<file path="src/rtl/uart_tx_fsm.sv">
// UART transmitter: control FSM plus shift register, one byte per frame, LSB first.
// Frame: start bit (0), 8 data bits, optional parity bit, STOP_BITS stop bits (1).
// Bit timing is taken from an external oversample tick shared with the RX path.
// Define UART_TX_PARITY_EN to include the parity state (odd/even chosen by PARITY_ODD).
module uart_tx_fsm #(
  parameter int unsigned OVERSAMPLE = 16,
  parameter int unsigned STOP_BITS  = 1
`ifdef UART_TX_PARITY_EN
  ,
  parameter int unsigned PARITY_ODD = 0
`endif
) (
  input  logic       clk,
  input  logic       areset_n,
  input  logic       en,
  input  logic       reset,
  input  logic       tick,
  input  logic       tx_start,
  input  logic [7:0] tx_data,
  output logic       tx,
  output logic       busy,
  output logic       done
);

  localparam int unsigned CNT_W  = 4;
  localparam int unsigned DATA_W = 8;
  localparam int unsigned NCNT_W = 3;

  localparam logic [CNT_W-1:0]  S_LAST      = CNT_W'(OVERSAMPLE - 1);
  localparam logic [NCNT_W-1:0] N_LAST_DATA = NCNT_W'(DATA_W - 1);
  localparam logic [NCNT_W-1:0] N_LAST_STOP = NCNT_W'(STOP_BITS - 1);

  typedef enum logic [2:0] {
    S_IDLE   = 3'd0,
    S_START  = 3'd1,
    S_DATA   = 3'd2,
`ifdef UART_TX_PARITY_EN
    S_PARITY = 3'd3,
`endif
    S_STOP   = 3'd4,
    S_DONE   = 3'd5
  } state_t;

  state_t              state_q, state_d;
  logic [CNT_W-1:0]    s_cnt_q, s_cnt_d;
  logic [NCNT_W-1:0]   n_cnt_q, n_cnt_d;
  logic [DATA_W-1:0]   shreg_q, shreg_d;
  logic                tx_q, tx_d;
  logic                busy_q, busy_d;
  logic                done_q, done_d;
`ifdef UART_TX_PARITY_EN
  logic                par_q, par_d;
`endif
  logic                s_last_c;

  // Last oversample tick of the current bit period.
  assign s_last_c = tick && (s_cnt_q == S_LAST);

  // Next-state, counter, shift register and line computation.
  always_comb begin
    state_d = state_q;
    s_cnt_d = s_cnt_q;
    n_cnt_d = n_cnt_q;
    shreg_d = shreg_q;
    tx_d    = tx_q;
`ifdef UART_TX_PARITY_EN
    par_d   = par_q;
`endif
    if (en) begin
      if (reset) begin
        state_d = S_IDLE;
        s_cnt_d = '0;
        n_cnt_d = '0;
        shreg_d = '0;
        tx_d    = 1'b1;
`ifdef UART_TX_PARITY_EN
        par_d   = 1'b0;
`endif
      end else begin
        case (state_q)
          S_IDLE: begin
            tx_d = 1'b1;
            if (tx_start) begin
              shreg_d = tx_data;
              s_cnt_d = '0;
              tx_d    = 1'b0;
              state_d = S_START;
`ifdef UART_TX_PARITY_EN
              par_d   = (^tx_data) ^ 1'(PARITY_ODD);
`endif
            end
          end
          S_START: begin
            tx_d = 1'b0;
            if (s_last_c) begin
              s_cnt_d = '0;
              n_cnt_d = '0;
              tx_d    = shreg_q[0];
              state_d = S_DATA;
            end else if (tick) begin
              s_cnt_d = s_cnt_q + CNT_W'(1);
            end
          end
          S_DATA: begin
            if (s_last_c) begin
              s_cnt_d = '0;
              shreg_d = shreg_q >> 1;
              if (n_cnt_q == N_LAST_DATA) begin
                n_cnt_d = '0;
`ifdef UART_TX_PARITY_EN
                tx_d    = par_q;
                state_d = S_PARITY;
`else
                tx_d    = 1'b1;
                state_d = S_STOP;
`endif
              end else begin
                n_cnt_d = n_cnt_q + NCNT_W'(1);
                tx_d    = shreg_q[1];
              end
            end else if (tick) begin
              s_cnt_d = s_cnt_q + CNT_W'(1);
            end
          end
`ifdef UART_TX_PARITY_EN
          S_PARITY: begin
            if (s_last_c) begin
              s_cnt_d = '0;
              n_cnt_d = '0;
              tx_d    = 1'b1;
              state_d = S_STOP;
            end else if (tick) begin
              s_cnt_d = s_cnt_q + CNT_W'(1);
            end
          end
`endif
          S_STOP: begin
            tx_d = 1'b1;
            if (s_last_c) begin
              s_cnt_d = '0;
              if (n_cnt_q == N_LAST_STOP) begin
                n_cnt_d = '0;
                state_d = S_DONE;
              end else begin
                n_cnt_d = n_cnt_q + NCNT_W'(1);
              end
            end else if (tick) begin
              s_cnt_d = s_cnt_q + CNT_W'(1);
            end
          end
          S_DONE: begin
            tx_d    = 1'b1;
            state_d = S_IDLE;
          end
          default: begin
            tx_d    = 1'b1;
            state_d = S_IDLE;
          end
        endcase
      end
    end
    busy_d = (state_d != S_IDLE);
    done_d = (state_d == S_DONE);
  end

  // State and registered outputs; async reset returns the line to idle immediately.
  always_ff @(posedge clk or negedge areset_n) begin
    if (!areset_n) begin
      state_q <= S_IDLE;
      s_cnt_q <= '0;
      n_cnt_q <= '0;
      shreg_q <= '0;
      tx_q    <= 1'b1;
      busy_q  <= 1'b0;
      done_q  <= 1'b0;
`ifdef UART_TX_PARITY_EN
      par_q   <= 1'b0;
`endif
    end else begin
      state_q <= state_d;
      s_cnt_q <= s_cnt_d;
      n_cnt_q <= n_cnt_d;
      shreg_q <= shreg_d;
      tx_q    <= tx_d;
      busy_q  <= busy_d;
      done_q  <= done_d;
`ifdef UART_TX_PARITY_EN
      par_q   <= par_d;
`endif
    end
  end

  assign tx   = tx_q;
  assign busy = busy_q;
  assign done = done_q;

endmodule

</file>
<file path="config.mk">
export PLATFORM = asap7
export DESIGN_NAME = uart_tx_fsm
export DESIGN_NICKNAME = d
export VERILOG_FILES = /design/src/rtl/uart_tx_fsm.sv
export SDC_FILE = /design/constraint.sdc
export NUM_CORES = 1
export LEC_CHECK = 0
export ABC_AREA = 1
export BUFFER_PORTS_ARGS = -buffer_cell BUFx3_ASAP7_75t_R
export CAP_MARGIN = 20
export CORE_ASPECT_RATIO = 1.25
export CORE_UTILIZATION = 58
export CORNER = BC
export CTS_CLUSTER_DIAMETER = 20
export CTS_CLUSTER_SIZE = 40
export DETAILED_ROUTE_END_ITERATION = 10
export PLACE_DENSITY = 0.9
export SYNTH_ARGS = -nofsm -noshare
export SYNTH_HDL_FRONTEND = slang
export SYNTH_SLANG_ARGS = --single-unit
</file>
<file path="constraint.sdc">
# times in ps, capacitances in fF
create_clock -name clk -period 430 [get_ports clk]
set_clock_uncertainty 15 [all_clocks]
set_input_delay 86 -clock clk [delete_from_list [all_inputs] [get_ports clk]]
set_output_delay 86 -clock clk [all_outputs]
set_load 5 [all_outputs]
</file>
==> impl_metrics.json <==
{
  "outcome": "finished, final reports clean",
  "h-tree-depth": 1,
  "synth_comb_area_leader": "simple AND/OR/NAND/NOR gates",
  "min_period_ps": 265,
  "p_leak_nw": 13.5,
  "grt_start_max_net_pins": 22,
  "n_antenna_cell": 0,
  "ant_nets": 0,
  "synth_xor_area_frac": 0.00643,
  "async_flop_share": 1.00,
  "finalSetupViolations": 0,
  "ys_seq_area_frac": 0.319,
  "core_um2": 40.9,
  "portBuffers": 16,
  "cts_buffers": 3,
  "avgSynthCellArea_um2": 0.130,
  "yosys.cell_count.top_type": "NAND2x1",
  "vias": 1598,
  "first_pass_iters": 2,
  "cts_setup_buffers": 0,
  "cap_viol_max_count": 0,
  "maxSlewViolCount": 0,
  "ys_top_cells_by_count": "NAND2x1 (43), INVx1 (31), DFFASRHQNx1 (21), NAND3x1 (17), NOR2x1 (17)",
  "drt-wirelength-per-cell_um": 1.40,
  "m3WireLength_um": 204,
  "initial_core_util": 0.609,
  "synth_area_leaders": "DFFASRHQNx1 (32%), NAND2x1 (15%), NAND3x1 (11%)",
  "max-slew-margin-rel": 0.698,
  "hp-class": "flop to flop",
  "critPathCaptureType": "flop",
  "die_h_um": 9.33,
  "path_class": "flop to flop",
  "synth-compound-area-share": 0.179,
  "clkLatencyLatePin_ps": 35,
  "grt_overflow_total": 0,
  "rsz0062_at_grt": "no",
  "power.density_nw_per_um2": 5050,
  "holdBufCountCts": 0,
  "cp_data_required_time_ps": 438,
  "clk_pin_slew_ps": 27,
  "synth_ff_type": "DFFASRHQNx1",
  "areaGrowthSynthToFinish_pct": 12.2,
  "drtIter0Drc": 52,
  "gr-usage-all-layers": 0.0706,
  "syn_area_um2": 24.9,
  "cts_resized": 0,
  "clock-sinks": 21,
  "routed_wl_um": 389,
  "route.detailed.drc": 0,
  "setup_tns_ps": 0,
  "syn-instance-count": 192,
  "grt_pass1_wl_um": 662,
  "ir_drop_mv": 2.98,
  "synth_seq_cells": 21,
  "fin_crit_sh": 0.616,
  "nets": 240,
  "die_w_um": 7.86,
  "root_buffer": "BUFx2",
  "clockBufferDepth": 2,
  "place_congestion": 0.510,
  "dp_hpwl_um": 315,
  "avgViaCountPerCell": 5.77,
  "synthAdderAreaFrac": 0.00526,
  "whs_ps": 34.1,
  "ys_warn_count": 1,
  "cp.arrival_ps": 272,
  "cts_tree": "built",
  "synth_cell_type_count": 28,
  "timing.fmax_ghz": 3.78,
  "yosysTopAreaCell": "DFFASRHQNx1",
  "grt_pass1_vias": 1587,
  "synth_top_area_frac": 0.319,
  "path_max_fanout": 14,
  "worst_slew_pin_slew_ps": 96.8,
  "pin_count": 17,
  "finalHoldViolations": 0,
  "wl_m2_um": 142,
  "drive_gt1_frac": 0.142,
  "rows": 26,
  "wl_m4_um": 30,
  "synthSimpleGateAreaFrac": 0.382,
  "worstSetupStartpointType": "flop",
  "die-area_um2": 73.4,
  "fin_util": 0.683
}
path summary, 6_finish.rpt:
| kind | startpoint | endpoint | slack [ps] | cells past startpoint |
|---|---|---|---|---|
| setup / recovery | state_q[0] | shreg_q[4] | 165 | 7 |
| hold / removal | shreg_q[7] | shreg_q[7] | 34 | 3 |
| setup reg to reg | state_q[0] | shreg_q[4] | 165 | 7 |
| hold reg to reg | shreg_q[7] | shreg_q[7] | 34 | 3 |
| max in group asynchronous | areset_n | tx | 336 | 1 |
| min in group asynchronous | areset_n | s_cnt_q[0] | 35 | 1 |
flip-flops by register name (all words and copies together), names as in the netlist:
register and flops:
n_cnt_q 3, done 1, state_q 3, s_cnt_q 4, busy 1, tx 1
shreg_q 8
report_power, final:
part | switching [mW] | total (mW) | internal, mW | leakage (nW)
sequential | 0.00469 | 0.0604 | 0.0557 | 2.21
combinational | 0.0297 | 0.0451 | 0.0154 | 11.1
clock | 0.0231 | 0.0356 | 0.0125 | 0.174
cell usage in the layout, fill, tap and decap left out:
cell type,count
NAND2x1,43
OAI21x1,14
MAJx2,1
NOR2x1,17
INVx1,31
INVx3,2
INVx4,1
NAND2x2,1
NOR3x1,1
AOI22x1,1
NOR2x2,1
BUFx2,4
AOI21x1,9
AND3x1,4
TIEHIx1,21
OA21x2,1
AOI211x1,2
AO21x1,3
AO22x1,7
NAND3x2,1
BUFx3,16
XOR2x2,1
DFFASRHQNx1,21
NAND3x1,17
AND2x2,3
OR4x1,2
cells by family (layout without fill, tap and decap cells):
kind of cell               after synthesis  in the layout
adders and majority gates                1              1
and+or+nand+nor                         90             90
DFF                                     21             21
xor gates and xnor gates                 1              1
other                                    1             21
AOI/OAI and AO/OA                       37             37
buffers and inverters                   41             54
metal layers:
| layer | share of wire | track usage |
|---|---|---|
| M4 | 0.077 | 0.0140 |
| M5 | 0.031 | 0.0254 |
| M2 | 0.37 | 0.155 |
| M3 | 0.52 | 0.148 |
| M7 | 0 | 0 |
| M6 | 0 | 0 |
worst max-delay path, cell delays in order, from the launching register on:
cell and delay, ps:
DFFASRHQNx1 76, INVx1 17, OR4x1 33, OAI21x1 30
INVx4 27, NAND2x2 27, NAND2x1 11, NAND2x1 11
area by class of cell:
class / count / area (um2)
fillers: 226 / 13.0
repair buffers: 16 / 1.40
well taps: 52 / 1.52
flip-flops and latches: 21 / 7.96
inverters: 34 / 1.59
tie cells: 21 / 0.919
multi-input cells: 129 / 14.3
clock buffers: 4 / 0.292
metrics by stage:
step	worst slack [ps]	power [mW]	std cells	area, um2
floorplan	191	0.101	212	25.8
global placement	164	0.106	273	27.7
detailed placement	162	0.107	273	27.7
CTS	169	0.141	277	28.0
global route	158	0.145	277	28.0
finish	165	0.141	277	28.0
Note: power is estimated with default switching activity, not from simulation.
